[config.mk]
export PLATFORM = ihp-sg13g2
export DESIGN_NAME = draw_arbiter
export DESIGN_NICKNAME = d
export VERILOG_FILES = /design/src/rtl/draw_pkg.sv /design/src/rtl/rr_pick.sv /design/src/rtl/draw_arbiter.sv
export SDC_FILE = /design/constraint.sdc
export NUM_CORES = 1
export LEC_CHECK = 0
export ABC_CLOCK_PERIOD_IN_PS = 2700
export BUFFER_PORTS_ARGS = -buffer_cell sg13g2_buf_4
export CAP_MARGIN = 20
export CORE_UTILIZATION = 40
export CTS_BUF_LIST = sg13g2_buf_4 sg13g2_buf_8
export DETAILED_ROUTE_END_ITERATION = 12
export GPL_TIMING_DRIVEN = 0
export MAX_ROUTING_LAYER = Metal4
export PLACE_DENSITY = 0.65
export SETUP_SLACK_MARGIN = 0.3
export SYNTH_ARGS = -nofsm -noshare
export SYNTH_HDL_FRONTEND = slang
export SYNTH_HIERARCHICAL = 1
export SYNTH_SLANG_ARGS = --single-unit
[constraint.sdc]
create_clock -name clock -period 2.7 [get_ports clock]
set_input_delay 0 -clock clock [delete_from_list [all_inputs] [get_ports clock]]
set_output_delay 0 -clock clock [all_outputs]
set_load 0.005 [all_outputs]
[src/rtl/draw_pkg.sv]
// Shared types and constants for the drawing-engine arbiter and the
// VGA pixel path it drives.
package draw_pkg;

   localparam int X_W = 8;
   localparam int Y_W = 7;
   localparam int C_W = 3;

   localparam logic [C_W-1:0] WHITE = 3'b111;
   localparam logic [C_W-1:0] BLACK = 3'b000;

   typedef enum logic [1:0] {
      IDLE    = 2'd0,
      GRANT   = 2'd1,
      RELEASE = 2'd2
   } arb_state_t;

endpackage

[src/rtl/rr_pick.sv]
// Combinational round-robin picker: scans from last+1 upward with wrap and
// returns the first requester as one-hot plus index.
module rr_pick #(
   parameter int N  = 3,
   parameter int IW = $clog2(N)
) (
   input  logic [N-1:0]  req,
   input  logic [IW-1:0] last,
   output logic [N-1:0]  gnt,
   output logic [IW-1:0] idx,
   output logic          any
);

   logic found;

   always_comb begin
      gnt   = '0;
      idx   = '0;
      found = 1'b0;
      any   = |req;
      // k runs 1..N so the previous winner is considered last.
      for (int k = 1; k <= N; k++) begin
         if (!found && req[(int'(last) + k) % N]) begin
            found = 1'b1;
            gnt[(int'(last) + k) % N] = 1'b1;
            idx = IW'((int'(last) + k) % N);
         end
      end
   end

endmodule

[src/rtl/draw_arbiter.sv]
// Grants the single VGA pixel write port to one drawing engine at a time and
// forwards that engine's pixels to the adapter with a two-cycle latency.
module draw_arbiter
   import draw_pkg::*;
#(
   parameter int N    = 3,
   parameter int WDOG = 20000
) (
   input  logic             clock,
   input  logic             reset,
   input  logic [N-1:0]     req,
   input  logic [N-1:0]     done,
   input  logic [X_W*N-1:0] px_x,
   input  logic [Y_W*N-1:0] px_y,
   input  logic [C_W*N-1:0] px_color,
   output logic [N-1:0]     draw,
   output logic [X_W-1:0]   vga_x,
   output logic [Y_W-1:0]   vga_y,
   output logic [C_W-1:0]   vga_color,
   output logic             vga_plot,
   output logic             busy,
   output logic             wdog_err,
   output arb_state_t       state_dbg
);

   localparam int IW = $clog2(N);
   localparam int WW = $clog2(WDOG + 1);

   arb_state_t    state, state_nxt;
   logic [N-1:0]  gnt;
   logic [IW-1:0] src;
   logic [IW-1:0] last;
   logic [WW-1:0] wcnt;
   logic [N-1:0]  done_q;
   logic [N-1:0]  done_rise;
   logic          wdog_hit;
   logic          vld_q;
   logic [IW-1:0] src_q;

   logic [N-1:0]  p_gnt;
   logic [IW-1:0] p_idx;
   logic          p_any;

   rr_pick #(.N(N), .IW(IW)) u_pick (
      .req  (req),
      .last (last),
      .gnt  (p_gnt),
      .idx  (p_idx),
      .any  (p_any)
   );

   // A done level already high when the grant starts is not a rise.
   assign done_rise = done & ~done_q;
   assign busy      = (state != IDLE);
   assign state_dbg = state;

   always_ff @(posedge clock or posedge reset) begin
      if (reset) begin
         state <= IDLE;
      end else begin
         state <= state_nxt;
      end
   end

   always_comb begin
      state_nxt = state;
      draw      = '0;
      wdog_hit  = 1'b0;
      case (state)
         IDLE: begin
            if (p_any) state_nxt = GRANT;
         end
         GRANT: begin
            // Drop draw in the completion cycle so the engine does not restart.
            draw = gnt & ~done_rise;
            if (done_rise[src]) begin
               state_nxt = RELEASE;
            end else if (wcnt == WW'(WDOG - 1)) begin
               state_nxt = RELEASE;
               wdog_hit  = 1'b1;
            end
         end
         RELEASE: begin
            state_nxt = IDLE;
         end
         default: begin
            state_nxt = IDLE;
         end
      endcase
   end

   always_ff @(posedge clock or posedge reset) begin
      if (reset) begin
         gnt      <= '0;
         src      <= '0;
         last     <= IW'(N - 1);
         wcnt     <= '0;
         done_q   <= '0;
         wdog_err <= 1'b0;
      end else begin
         done_q <= done;
         case (state)
            IDLE: begin
               if (p_any) begin
                  gnt  <= p_gnt;
                  src  <= p_idx;
                  wcnt <= '0;
               end
            end
            GRANT: begin
               wcnt <= wcnt + 1'b1;
               if (state_nxt == RELEASE) begin
                  last <= src;
                  gnt  <= '0;
               end
               if (wdog_hit) wdog_err <= 1'b1;
            end
            default: begin
            end
         endcase
      end
   end

   // Pixel pipe: draw in cycle k -> engine updates px after k+1 -> plot after k+2.
   always_ff @(posedge clock or posedge reset) begin
      if (reset) begin
         vld_q     <= 1'b0;
         src_q     <= '0;
         vga_plot  <= 1'b0;
         vga_x     <= '0;
         vga_y     <= '0;
         vga_color <= BLACK;
      end else begin
         vld_q    <= |draw;
         src_q    <= src;
         vga_plot <= vld_q;
         if (vld_q) begin
            vga_x     <= px_x[X_W*src_q +: X_W];
            vga_y     <= px_y[Y_W*src_q +: Y_W];
            vga_color <= px_color[C_W*src_q +: C_W];
         end
      end
   end

endmodule

==> impl_results.html, run 1 <==
<table>
<tr><th>Metric</th><th>Value</th></tr>
<tr><th colspan="2">Outcome</th></tr>
<tr><td>Status</td><td>finished, final reports clean</td></tr>
<tr><th colspan="2">Synthesis</th></tr>
<tr><td>Number of nets produced by synthesis</td><td>324</td></tr>
<tr><td>Leading cell types by count after synthesis</td><td>dfrbpq_1 (50), nor2_1 (28), a21oi_1 (26)</td></tr>
<tr><td>Dominant cells by area after synthesis</td><td>dfrbpq_1 (53%), mux2_1 (8.3%), a21oi_1 (5.1%)</td></tr>
<tr><td>Sequential area share after synthesis</td><td>53.5%</td></tr>
<tr><td>Synth Flop Type</td><td>dfrbpq_1</td></tr>
<tr><td>Number of distinct library cells after synthesis</td><td>30</td></tr>
<tr><td>Mean post-synth cell area</td><td>17.5 sq um</td></tr>
<tr><td>Proportion of netlist area held by the largest area contributor</td><td>53.5%</td></tr>
<tr><td>Synthesized flop and latch total</td><td>50</td></tr>
<tr><td>Netlist area before placement</td><td>4580 sq um</td></tr>
<tr><td>Dominant cell by count in the synthesized netlist</td><td>dfrbpq_1</td></tr>
<tr><td>Post-synthesis instance total</td><td>262</td></tr>
<tr><td>Yosys synthesis warning count</td><td>4</td></tr>
<tr><td>Yosys top cell by area</td><td>dfrbpq_1</td></tr>
<tr><th colspan="2">Clock network</th></tr>
<tr><td>Worst-path clk slew</td><td>0.05 ns</td></tr>
<tr><td># H-tree levels</td><td>3</td></tr>
<tr><td>Number of clock buffers inserted by TritonCTS</td><td>9</td></tr>
<tr><td>Sink Count</td><td>50</td></tr>
<tr><td>Clock latency of the later-clocked register in the worst-skew pair</td><td>0.23 ns</td></tr>
<tr><td>Clock root buffer master</td><td>buf_4</td></tr>
<tr><td>Clock tree from TritonCTS</td><td>built</td></tr>
<tr><td>CTS resizes</td><td>0</td></tr>
<tr><td>Buffer depth of the longest clock path</td><td>2</td></tr>
<tr><th colspan="2">STA</th></tr>
<tr><td>RSZ-0062 raised after global routing</td><td>no</td></tr>
<tr><td>Pin slew with the least headroom to its limit</td><td>0.261 ns</td></tr>
<tr><td>Final setup violation count</td><td>0</td></tr>
<tr><td>Final Max Tran Viols</td><td>0</td></tr>
<tr><td>Post-Route Skew</td><td>0.00484 ns</td></tr>
<tr><td>Fin worst setup slack</td><td>1.25 ns</td></tr>
<tr><td>Shortest period the worst path allows</td><td>1.45 ns</td></tr>
<tr><td>Pins over their fanout limit</td><td>0</td></tr>
<tr><td>Number of failing hold endpoints at the final stage</td><td>0</td></tr>
<tr><td>Share of the clock period used by the worst path after layout</td><td>53.8%</td></tr>
<tr><td>Setup Total Neg Slack</td><td>0 ns</td></tr>
<tr><td>Normalized max-slew margin</td><td>89.6%</td></tr>
<tr><td>F_max</td><td>0.688 GHz</td></tr>
<tr><th colspan="2">Route</th></tr>
<tr><td>Per-cell routed wire length</td><td>26.1 um</td></tr>
<tr><td>Remaining routing DRC violations</td><td>0</td></tr>
<tr><td>Total vias in the final route</td><td>2339</td></tr>
<tr><td>Routed vias/inst</td><td>5.80</td></tr>
<tr><td>Final antenna-violating net count</td><td>0</td></tr>
<tr><td>Initial DRC Count</td><td>129</td></tr>
<tr><td>Drt total wl</td><td>10.5 mm</td></tr>
<tr><td>Length of the first detailed-routing pass in iterations</td><td>4</td></tr>
<tr><th colspan="2">Setup path</th></tr>
<tr><td>Required time of the worst setup path</td><td>2.80 ns</td></tr>
<tr><td>CP endpoint kind</td><td>flip-flop</td></tr>
<tr><td>CP max FO</td><td>8</td></tr>
<tr><td>Library cell contributing the largest single delay on the critical path</td><td>buf_1</td></tr>
<tr><td>Crit path launch type</td><td>flip-flop</td></tr>
<tr><td>Type of the worst setup path</td><td>flip-flop to flip-flop</td></tr>
<tr><td>Worst stage delay on the critical path</td><td>0.20 ns</td></tr>
<tr><td>Data arrival time of the critical path</td><td>1.56 ns</td></tr>
<tr><td>Cell breakdown of the critical path</td><td>buf_2 -&gt; buf_1 -&gt; nor2_2 -&gt; buf_1 -&gt; buf_1 -&gt; buf_1 -&gt; a22oi_1 -&gt; a21oi_1</td></tr>
<tr><td>Cell repeated most along the worst path</td><td>buf_1</td></tr>
<tr><th colspan="2">Power</th></tr>
<tr><td>Static Leak</td><td>325 nW</td></tr>
<tr><td>PD cells</td><td>410 nW/um^2</td></tr>
<tr><td>Maximum ir drop on the vdd rail</td><td>0.00314 V</td></tr>
<tr><th colspan="2">Die</th></tr>
<tr><td>Number of well-tap cells placed</td><td>0</td></tr>
<tr><td>Die area</td><td>20200 sq um</td></tr>
<tr><td>Floorplan die height</td><td>142 um</td></tr>
<tr><td>Die Wd</td><td>142 um</td></tr>
<tr><td>Number of primary I/O pins</td><td>88</td></tr>
<tr><td>Row cnt</td><td>27</td></tr>
<tr><td>Starting Density</td><td>42.1%</td></tr>
<tr><td>Placeable core area</td><td>10900 sq um</td></tr>
<tr><th colspan="2">Finish</th></tr>
<tr><td>Area Overhead vs Synth</td><td>40.5%</td></tr>
<tr><td>Layout cell share with drive strength beyond 1</td><td>25.6%</td></tr>
<tr><td>Number of inserted diodes</td><td>0</td></tr>
<tr><td>Final net count</td><td>461</td></tr>
<tr><th colspan="2">Global route</th></tr>
<tr><td>Number of antenna violations at the first check in global routing</td><td>0</td></tr>
<tr><td>Global route total overflow</td><td>0</td></tr>
<tr><td>Maximum number of pins on one net before global-route repair</td><td>9</td></tr>
<tr><td>Vias in the first global route</td><td>2476</td></tr>
<tr><td>Wire length of the first global-routing pass</td><td>15.9 mm</td></tr>
<tr><td>Global Route Usage Sum</td><td>9.77%</td></tr>
<tr><th colspan="2">Hold path</th></tr>
<tr><td>Type of the most critical hold path</td><td>primary input to flip-flop</td></tr>
<tr><th colspan="2">Placed design</th></tr>
<tr><td>Final estimated routing congestion in global placement</td><td>0.607</td></tr>
<tr><td>Port bufs</td><td>87</td></tr>
<tr><td>Setup slack at placement</td><td>1.27 ns</td></tr>
<tr><td>Sum of net half-perimeters after detailed placement</td><td>8.29 mm</td></tr>
<tr><th colspan="2">Job</th></tr>
<tr><td>Max_cap viols</td><td>0</td></tr>
</table>
[metrics by stage]
step / instance area, sq um / power, mW / hold WS, ns / util, % / std cells
after global routing: 6440 / 2.79 / 0.00244 / 59.2 / 403
after floorplan: 4580 / 1.90 / 0.0322 / - / 262
after CTS: 6400 / 2.65 / 0.000868 / 58.9 / 401
after detailed placement: 6010 / 2.34 / 0.0971 / 55.3 / 372
final: 6440 / 2.64 / 0.00255 / 59.2 / 403
after global placement: 5840 / 2.28 / 0.0948 / 53.7 / 349
[worst paths after layout]
check                      startpoint        to  slack [ns]  cells after the start
hold reg to reg                 vld_q  vga_plot        0.21                      0
min in group asynchronous       reset  vga_y[1]        0.27                      4
max in group asynchronous       reset   wcnt[0]        2.12                      5
setup / recovery             src_q[0]  vga_x[1]        1.25                      8
hold / removal               px_x[19]  vga_x[3]       0.003                      3
setup reg to reg             src_q[0]  vga_x[1]        1.25                      8
[worst max-delay path, delay by kind of cell, from the launching register on]
family / cells / cell delay [ns]
AOI/OAI and AO/OA: 2 / 0.23
buffers and inverters: 5 / 0.81
and+or+nand+nor: 1 / 0.11
DFF: 1 / 0.18
[routing by layer]
metal / up-vias / part of all wire [%] / global-route usage, % / wire (um)
Metal4: 0 / 0.57 / 0 / 60
Metal2: 1061 / 50 / 16.8 / 5260
Metal1: 1256 / - / - / -
Metal5: - / 0 / - / 0
Metal3: 22 / 49 / 11.9 / 5200
[cells by family after synthesis]
group,synth area share [%]
AOI/OAI and AO/OA,18.4
DFF,53.5
buffers and inverters,4.32
muxes,8.32
and+or+nand+nor,15.2
xor gates and xnor gates,0.317
[cell type report]
class | instances | area (sq um)
Clock inverter | 6 | 32.7
Inverter | 13 | 70.8
Clock buffer | 9 | 131
Buffer | 15 | 127
Fill cell | 572 | 4440
Sequential cell | 50 | 2450
Timing Repair Buffer | 126 | 1690
Multi-Input combinational cell | 184 | 1930
[registers in the layout (all words and copies together) (netlist names), 3 cells and up]
signal,cells
done_q,3
vga_color,3
wcnt,15
vga_x,8
vga_y,7
gnt,3
[layout by cell type (no fill, tap or decap), types with 11 or more instances in the layout]
cell	n
a21oi_1	26
a22oi_1	20
buf_1	36
buf_4	96
dfrbpq_1	50
dlygate4sd3_1	16
inv_1	19
mux2_1	21
nand2_1	12
nand3_1	11
nor2_1	28
o21ai_1	24
[where the power goes]
part | switching (mW) | internal [mW]
sequential | 0.0906 | 1.31
clock | 0.165 | 0.130
combinational | 0.441 | 0.497
[repair_timing]
action	in CTS	in global routing
setup endpoints to repair	0	0
hold endpoints to repair	14	2
hold buffers	14	2
setup buffers	0	0
No activity file was read; power rests on OpenSTA's default activity.
==> run 2, diff against run 1 <==
--- a/config.mk
+++ b/config.mk
@@ -5,7 +5,7 @@
 export SDC_FILE = /design/constraint.sdc
 export NUM_CORES = 1
 export LEC_CHECK = 0
-export ABC_CLOCK_PERIOD_IN_PS = 2700
+export ABC_CLOCK_PERIOD_IN_PS = 1230
 export BUFFER_PORTS_ARGS = -buffer_cell sg13g2_buf_4
 export CAP_MARGIN = 20
 export CORE_UTILIZATION = 40
@@ -13,7 +13,7 @@
 export DETAILED_ROUTE_END_ITERATION = 12
 export GPL_TIMING_DRIVEN = 0
 export MAX_ROUTING_LAYER = Metal4
-export PLACE_DENSITY = 0.65
+export PLACE_DENSITY = 0.68
 export SETUP_SLACK_MARGIN = 0.3
 export SYNTH_ARGS = -nofsm -noshare
 export SYNTH_HDL_FRONTEND = slang
==> constraint.sdc (replaced) <==
create_clock -name clock -period 1.23 [get_ports clock]
set_input_delay 0 -clock clock [delete_from_list [all_inputs] [get_ports clock]]
set_output_delay 0 -clock clock [all_outputs]
set_load 0.005 [all_outputs]
==> impl_results.html, run 2 (synthesis results as in run 1) <==
<table>
<tr><th>Metric</th><th>Value</th></tr>
<tr><th colspan="2">Setup path</th></tr>
<tr><td>Type of the worst setup path</td><td>flip-flop to flip-flop</td></tr>
<tr><td>Crit path launch type</td><td>flip-flop</td></tr>
<tr><td>CP max FO</td><td>4</td></tr>
<tr><td>Slack of the worst reg-to-reg path</td><td>0.14 ns</td></tr>
<tr><td>FF-to-FF Start</td><td>wcnt[6]</td></tr>
<tr><td>Required time of the worst setup path</td><td>1.33 ns</td></tr>
<tr><td>CP endpoint kind</td><td>flip-flop</td></tr>
<tr><td>Cell count of the worst reg-to-reg path</td><td>6</td></tr>
<tr><td>Data arrival time of the critical path</td><td>1.19 ns</td></tr>
<tr><td>Reg2Reg Capture Point</td><td>wcnt[14]</td></tr>
<tr><th colspan="2">Finish</th></tr>
<tr><td>Area occupied by multi-input gates</td><td>1970 sq um</td></tr>
<tr><td>Registers with the highest flip-flop counts</td><td>wcnt: 15 flops, vga_x: 8 flops, vga_y: 7 flops</td></tr>
<tr><td>Number of standard cells in the final layout excluding fillers</td><td>459</td></tr>
<tr><td>Sequential cell area</td><td>2470 sq um</td></tr>
<tr><td>Top library cells by usage in the layout, fill and taps aside</td><td>buf_4 (100), buf_1 (55), dfrbpq_1 (38)</td></tr>
<tr><td>Filler cell count</td><td>476</td></tr>
<tr><td>Number of flip-flops in the largest register</td><td>15</td></tr>
<tr><td>Top register by number of flip-flops</td><td>wcnt</td></tr>
<tr><td>Final design area excluding fillers</td><td>7430 sq um</td></tr>
<tr><td>Number of inserted diodes</td><td>0</td></tr>
<tr><td>Layout cell share with drive strength beyond 1</td><td>36.2%</td></tr>
<tr><td>Area Overhead vs Synth</td><td>62.1%</td></tr>
<tr><td>Most frequent standard cell in the layout excluding fill and tap cells</td><td>buf_4</td></tr>
<tr><td>Util after Layout</td><td>68.3%</td></tr>
<tr><td>Final net count</td><td>517</td></tr>
<tr><th colspan="2">Placed design</th></tr>
<tr><td>Final estimated routing congestion in global placement</td><td>0.603</td></tr>
<tr><td>Sum of net half-perimeters after detailed placement</td><td>8.36 mm</td></tr>
<tr><td>Port bufs</td><td>87</td></tr>
<tr><td>Placed instance count</td><td>372</td></tr>
<tr><td>Placed cell area</td><td>6030 sq um</td></tr>
<tr><th colspan="2">Route</th></tr>
<tr><td>Remaining routing DRC violations</td><td>0</td></tr>
<tr><td>Per-cell routed wire length</td><td>28.2 um</td></tr>
<tr><td>Length of the first detailed-routing pass in iterations</td><td>4</td></tr>
<tr><td>Detailed-routed wire length on Metal4</td><td>496 um</td></tr>
<tr><td>Length of routed wiring on Metal2</td><td>6.74 mm</td></tr>
<tr><td>Routed vias/inst</td><td>5.90</td></tr>
<tr><td>Drt total wl</td><td>13.0 mm</td></tr>
<tr><td>Initial DRC Count</td><td>232</td></tr>
<tr><td>Total vias in the final route</td><td>2710</td></tr>
<tr><td>Length of routed Metal3 wiring</td><td>5.72 mm</td></tr>
<tr><td>Final antenna-violating net count</td><td>0</td></tr>
<tr><th colspan="2">Die</th></tr>
<tr><td>Row cnt</td><td>27</td></tr>
<tr><td>Die area</td><td>20200 sq um</td></tr>
<tr><td>Number of well-tap cells placed</td><td>0</td></tr>
<tr><td>Floorplan die height</td><td>142 um</td></tr>
<tr><td>Die Wd</td><td>142 um</td></tr>
<tr><td>Placeable core area</td><td>10900 sq um</td></tr>
<tr><td>Starting Density</td><td>42.1%</td></tr>
<tr><td>Number of primary I/O pins</td><td>88</td></tr>
<tr><th colspan="2">Power</th></tr>
<tr><td>PD cells</td><td>939 nW/um^2</td></tr>
<tr><td>Maximum ir drop on the vdd rail</td><td>0.00980 V</td></tr>
<tr><td>Post-layout total power</td><td>6.98 mW</td></tr>
<tr><td>Static Leak</td><td>295 nW</td></tr>
<tr><th colspan="2">STA</th></tr>
<tr><td>Final Max Tran Viols</td><td>0</td></tr>
<tr><td>Share of the clock period used by the worst path after layout</td><td>88.6%</td></tr>
<tr><td>Final-layout worst hold slack</td><td>-0.00171 ns</td></tr>
<tr><td>Normalized max-slew margin</td><td>90.8%</td></tr>
<tr><td>F_max</td><td>0.918 GHz</td></tr>
<tr><td>RSZ-0062 raised after global routing</td><td>yes</td></tr>
<tr><td>Post-Route Skew</td><td>0.00716 ns</td></tr>
<tr><td>Final setup violation count</td><td>0</td></tr>
<tr><td>Shortest period the worst path allows</td><td>1.09 ns</td></tr>
<tr><td>Pin slew with the least headroom to its limit</td><td>0.231 ns</td></tr>
<tr><td>Pins over their fanout limit</td><td>0</td></tr>
<tr><td>Number of failing hold endpoints at the final stage</td><td>1</td></tr>
<tr><th colspan="2">Job</th></tr>
<tr><td>Max_cap viols</td><td>0</td></tr>
<tr><th colspan="2">Outcome</th></tr>
<tr><td>Status</td><td>finished with violations</td></tr>
<tr><td>Violations in the final reports</td><td>hold timing</td></tr>
<tr><th colspan="2">Global route</th></tr>
<tr><td>Vias in the first global route</td><td>2684</td></tr>
<tr><td>Metal2 usage in global routing</td><td>20.7%</td></tr>
<tr><td>Wire length of the first global-routing pass</td><td>18.1 mm</td></tr>
<tr><td>Global Route Usage Sum</td><td>11.1%</td></tr>
<tr><td>Global routing Metal4 resource utilization</td><td>0%</td></tr>
<tr><td>Global routing Metal3 resource utilization</td><td>12.3%</td></tr>
<tr><td>Maximum number of pins on one net before global-route repair</td><td>9</td></tr>
<tr><td>Busiest layer in global routing</td><td>Metal2</td></tr>
<tr><td>Global route total overflow</td><td>0</td></tr>
<tr><td>Number of antenna violations at the first check in global routing</td><td>0</td></tr>
<tr><th colspan="2">Clock network</th></tr>
<tr><td>Number of clock buffers inserted by TritonCTS</td><td>9</td></tr>
<tr><td>Buffer depth of the longest clock path</td><td>2</td></tr>
<tr><td>Clock latency of the later-clocked register in the worst-skew pair</td><td>0.23 ns</td></tr>
<tr><td>Worst-path clk slew</td><td>0.05 ns</td></tr>
<tr><td># H-tree levels</td><td>3</td></tr>
<tr><td>Clock root buffer master</td><td>buf_4</td></tr>
<tr><td>Sink Count</td><td>50</td></tr>
<tr><td>Clock tree from TritonCTS</td><td>built</td></tr>
<tr><th colspan="2">Hold path</th></tr>
<tr><td>Worst Hold End</td><td>vga_color[2]</td></tr>
<tr><td>Type of the most critical hold path</td><td>primary input to flip-flop</td></tr>
<tr><td>Count of cells along the worst hold path</td><td>3</td></tr>
<tr><td>Min-delay src</td><td>px_color[8]</td></tr>
</table>
==> run 2: changes by cell type in the layout (fill, tap and decap cells not counted), moves of 3 or more <==
cell and delta:
buf_2 +16, buf_8 +11, inv_1 -4, nor2_2 +3, buf_16 +8, dfrbpq_2 +12
nor2_1 -3, buf_4 +4, dfrbpq_1 -12, buf_1 +19, inv_2 +4
==> run 2: layout make-up <==
type	count	share of cell area, %
plain buffers	15	3.10
clock buffers	9	1.76
clock inverters	6	0.440
inverters	13	1.05
multi-input cells	184	26.5
flip-flops and latches	50	33.3
repair buffers	182	33.9
==> run 2: stage by stage <==
stage / hold WS (ns) / TNS, ns / worst slack, ns
6_report: -0.00171 / 0 / 0.140
3_5_place_dp: 0.0973 / -1.72 / -0.186
2_1_floorplan: 0.0322 / 0 / 0.191
3_3_place_gp: 0.0947 / 0 / 0.0762
4_1_cts: 0.000439 / 0 / 0.139
5_1_grt: -0.0278 / 0 / 0.0443
==> run 2: worst max-delay path by stage <==
| stage | start | end | slack, ns | depth (start not counted) |
|---|---|---|---|---|
| after floorplan | wcnt[0] | wcnt[11] | 0.19 | 5 |
| after global placement | wcnt[0] | wcnt[11] | 0.08 | 5 |
| after detailed placement | src_q[0] | vga_x[0] | -0.19 | 8 |
| after CTS | wcnt[12] | last[1] | 0.14 | 5 |
| after global routing | wcnt[12] | last[1] | 0.04 | 5 |
| final | wcnt[6] | wcnt[14] | 0.14 | 6 |
==> run 2: timing repair <==
action	4_1_cts	5_1_grt
hold endpoints to repair	11	3
setup buffers	42	16
endpoints found under the setup margin	47	47
gates resized for setup	55	34
hold buffers	11	3
pin swaps	27	36
==> run 2: report_power, final <==
part | switching [mW] | internal (mW) | total [mW]
registers | 0.194 | 2.89 | 3.09
logic | 1.29 | 1.93 | 3.23
clock network | 0.376 | 0.285 | 0.661
total | 1.86 | 5.11 | 6.98
==> run 2: worst max-delay path, cell delays in order (launching register included) <==
cell and delay (ns):
dfrbpq_1 0.22, nand3_1 0.10, buf_1 0.11, nor4_2 0.20, nand3_1 0.13, nand3b_1 0.14
o21ai_1 0.06
==> run 2: per-layer routing <==
| metal | up-vias | share of wire, % |
|---|---|---|
| Metal1 | 1367 | - |
| Metal2 | 1249 | 52 |
| Metal3 | 94 | 44 |
| Metal4 | 0 | 3.8 |
| Metal5 | - | 0 |
==> run 3, diff against run 2 <==
--- a/config.mk
+++ b/config.mk
@@ -8,12 +8,12 @@
 export ABC_CLOCK_PERIOD_IN_PS = 1230
 export BUFFER_PORTS_ARGS = -buffer_cell sg13g2_buf_4
 export CAP_MARGIN = 20
-export CORE_UTILIZATION = 40
+export CORE_UTILIZATION = 48
 export CTS_BUF_LIST = sg13g2_buf_4 sg13g2_buf_8
 export DETAILED_ROUTE_END_ITERATION = 12
 export GPL_TIMING_DRIVEN = 0
 export MAX_ROUTING_LAYER = Metal4
-export PLACE_DENSITY = 0.68
+export PLACE_DENSITY = 0.79
 export SETUP_SLACK_MARGIN = 0.3
 export SYNTH_ARGS = -nofsm -noshare
 export SYNTH_HDL_FRONTEND = slang
==> impl_results.html, run 3 (synthesis results as in run 1) <==
<table>
<tr><th>Metric</th><th>Value</th></tr>
<tr><th colspan="2">Outcome</th></tr>
<tr><td>Status</td><td>finished, final reports clean</td></tr>
<tr><th colspan="2">Die</th></tr>
<tr><td>Placeable core area</td><td>9160 sq um</td></tr>
<tr><td>Row cnt</td><td>25</td></tr>
<tr><td>Die Wd</td><td>133 um</td></tr>
<tr><td>Number of primary I/O pins</td><td>88</td></tr>
<tr><td>Number of well-tap cells placed</td><td>0</td></tr>
<tr><td>Floorplan die height</td><td>133 um</td></tr>
<tr><td>Die area</td><td>17600 sq um</td></tr>
<tr><td>Starting Density</td><td>50.0%</td></tr>
<tr><th colspan="2">Job</th></tr>
<tr><td>Max_cap viols</td><td>0</td></tr>
<tr><th colspan="2">Route</th></tr>
<tr><td>Per-cell routed wire length</td><td>29.9 um</td></tr>
<tr><td>Routed vias/inst</td><td>6.22</td></tr>
<tr><td>Drt total wl</td><td>13.8 mm</td></tr>
<tr><td>Length of the first detailed-routing pass in iterations</td><td>4</td></tr>
<tr><td>Total vias in the final route</td><td>2874</td></tr>
<tr><td>Initial DRC Count</td><td>272</td></tr>
<tr><td>Remaining routing DRC violations</td><td>0</td></tr>
<tr><td>Final antenna-violating net count</td><td>0</td></tr>
<tr><th colspan="2">STA</th></tr>
<tr><td>Share of the clock period used by the worst path after layout</td><td>89.0%</td></tr>
<tr><td>Normalized max-slew margin</td><td>90.5%</td></tr>
<tr><td>Pin slew with the least headroom to its limit</td><td>0.238 ns</td></tr>
<tr><td>Shortest period the worst path allows</td><td>1.09 ns</td></tr>
<tr><td>Fin worst setup slack</td><td>0.135 ns</td></tr>
<tr><td>F_max</td><td>0.913 GHz</td></tr>
<tr><td>Post-Route Skew</td><td>0.00840 ns</td></tr>
<tr><td>RSZ-0062 raised after global routing</td><td>yes</td></tr>
<tr><td>Final Max Tran Viols</td><td>0</td></tr>
<tr><td>Setup Total Neg Slack</td><td>0 ns</td></tr>
<tr><td>Number of failing hold endpoints at the final stage</td><td>0</td></tr>
<tr><td>Final setup violation count</td><td>0</td></tr>
<tr><td>Pins over their fanout limit</td><td>0</td></tr>
<tr><th colspan="2">Finish</th></tr>
<tr><td>Most frequent standard cell in the layout excluding fill and tap cells</td><td>buf_4</td></tr>
<tr><td>Number of inserted diodes</td><td>0</td></tr>
<tr><td>Top register by number of flip-flops</td><td>wcnt</td></tr>
<tr><td>Number of flip-flops in the largest register</td><td>15</td></tr>
<tr><td>Registers with the highest flip-flop counts</td><td>wcnt: 15 flops, vga_x: 8 flops, vga_y: 7 flops</td></tr>
<tr><td>Area Overhead vs Synth</td><td>61.1%</td></tr>
<tr><td>Layout cell share with drive strength beyond 1</td><td>35.9%</td></tr>
<tr><td>Top library cells by usage in the layout, fill and taps aside</td><td>buf_4 (98), buf_1 (66), dfrbpq_1 (37)</td></tr>
<tr><td>Final net count</td><td>520</td></tr>
<tr><th colspan="2">Global route</th></tr>
<tr><td>Global route total overflow</td><td>0</td></tr>
<tr><td>Wire length of the first global-routing pass</td><td>19.3 mm</td></tr>
<tr><td>Maximum number of pins on one net before global-route repair</td><td>9</td></tr>
<tr><td>Global Route Usage Sum</td><td>13.7%</td></tr>
<tr><td>Vias in the first global route</td><td>2733</td></tr>
<tr><td>Number of antenna violations at the first check in global routing</td><td>0</td></tr>
<tr><th colspan="2">Setup path</th></tr>
<tr><td>Required time of the worst setup path</td><td>1.34 ns</td></tr>
<tr><td>Worst stage delay on the critical path</td><td>0.24 ns</td></tr>
<tr><td>Type of the worst setup path</td><td>flip-flop to flip-flop</td></tr>
<tr><td>Worst setup startpoint</td><td>wcnt[7]</td></tr>
<tr><td>Crit path launch type</td><td>flip-flop</td></tr>
<tr><td>Cell breakdown of the critical path</td><td>nor2_1 -&gt; nand4_1 -&gt; or3_2 -&gt; a21oi_2 -&gt; mux2_1</td></tr>
<tr><td>Cell count of the worst reg-to-reg path</td><td>5</td></tr>
<tr><td>Data arrival time of the critical path</td><td>1.21 ns</td></tr>
<tr><td>CP max FO</td><td>6</td></tr>
<tr><td>Reg2Reg Capture Point</td><td>last[0]</td></tr>
<tr><td>CP endpoint kind</td><td>flip-flop</td></tr>
<tr><td>Endpoint of the most critical setup path</td><td>last[0]</td></tr>
<tr><td>Slack of the worst reg-to-reg path</td><td>0.14 ns</td></tr>
<tr><td>FF-to-FF Start</td><td>wcnt[7]</td></tr>
<tr><td>Library cell contributing the largest single delay on the critical path</td><td>dfrbpq_1</td></tr>
<tr><th colspan="2">Power</th></tr>
<tr><td>Static Leak</td><td>192 nW</td></tr>
<tr><td>Maximum ir drop on the vdd rail</td><td>0.00895 V</td></tr>
<tr><td>PD cells</td><td>931 nW/um^2</td></tr>
<tr><th colspan="2">Clock network</th></tr>
<tr><td>Clock root buffer master</td><td>buf_4</td></tr>
<tr><td>Worst-path clk slew</td><td>0.05 ns</td></tr>
<tr><td># H-tree levels</td><td>3</td></tr>
<tr><td>Number of clock buffers inserted by TritonCTS</td><td>9</td></tr>
<tr><td>Sink Count</td><td>50</td></tr>
<tr><td>Buffer depth of the longest clock path</td><td>2</td></tr>
<tr><td>Clock latency of the later-clocked register in the worst-skew pair</td><td>0.23 ns</td></tr>
<tr><td>Clock tree from TritonCTS</td><td>built</td></tr>
<tr><th colspan="2">Placed design</th></tr>
<tr><td>Final estimated routing congestion in global placement</td><td>0.613</td></tr>
<tr><td>Setup slack at placement</td><td>-0.149 ns</td></tr>
<tr><td>Port bufs</td><td>87</td></tr>
<tr><td>Sum of net half-perimeters after detailed placement</td><td>8.42 mm</td></tr>
<tr><th colspan="2">Hold path</th></tr>
<tr><td>Type of the most critical hold path</td><td>primary input to flip-flop</td></tr>
</table>
==> run 3: cell count changes in the layout (fill, tap and decap cells not counted), moves of 2 or more <==
cell | before | now
buf_1 | 55 | 66
a21oi_1 | 26 | 19
a21oi_2 | 1 | 8
buf_2 | 17 | 14
buf_16 | 8 | 6
buf_4 | 100 | 98
buf_8 | 12 | 10
inv_2 | 4 | 2
nand2_1 | 10 | 8
nand2_2 | 2 | 4
==> run 3: timing repair <==
action	CTS	global route
pin swaps	31	40
hold buffers	14	1
setup endpoints to repair	46	46
endpoints found under the hold margin	14	1
setup buffers	42	19
gates resized for setup	53	31
==> run 3: stage by stage <==
stage | hold slack, ns | utilization (%) | instances | instance area, sq um | total power, mW
final | 0.0191 | 80.5 | 462 | 7380 | 6.87
after global routing | -0.00783 | 80.5 | 462 | 7380 | 7.18
after CTS | 0.00153 | 77.3 | 442 | 7080 | 6.47
after detailed placement | 0.0955 | 65.8 | 371 | 6030 | 5.15
after global placement | 0.0948 | 64.0 | 349 | 5870 | 5.00
after floorplan | 0.0322 | - | 262 | 4600 | 4.19
==> run 3: per-layer routing <==
layer / wire length [um] / track usage, % / up-vias
Metal1: - / - / 1374
Metal2: 6850 / 24.9 / 1371
Metal3: 6100 / 15.4 / 129
Metal4: 847 / 0.0804 / 0
Metal5: 0 / - / -
==> run 3: how the worst min path moves through the flow <==
stage	startpoint	end	depth (start not counted)
after detailed placement	done[2]	done_q[2]	1
after floorplan	done[0]	done_q[0]	0
after CTS	px_y[19]	vga_y[5]	3
after global placement	done[0]	done_q[0]	1
after global routing	px_y[19]	vga_y[5]	3
final	px_y[19]	vga_y[5]	3
==> run 3: area by class of cell <==
| cell class | instances | area (sq um) |
|---|---|---|
| flip-flops and latches | 50 | 2470 |
| repair buffers | 185 | 2420 |
| multi-input cells | 184 | 2010 |
| fillers | 332 | 1780 |
| plain buffers | 15 | 227 |
| clock buffers | 9 | 131 |
| inverters | 13 | 79.8 |
| clock inverters | 6 | 32.7 |
==> run 3: report_power, final <==
part / switching (mW) / internal [mW]
logic: 1.33 / 1.76
registers: 0.221 / 2.90
clock network: 0.383 / 0.285
==> run 3: critical path, delay by kind of cell, from the launching register on <==
| kind | cells | cell delay (ns) |
|---|---|---|
| simple gates | 3 | 0.43 |
| flops | 1 | 0.24 |
| mux | 1 | 0.19 |
| compound gates | 1 | 0.12 |
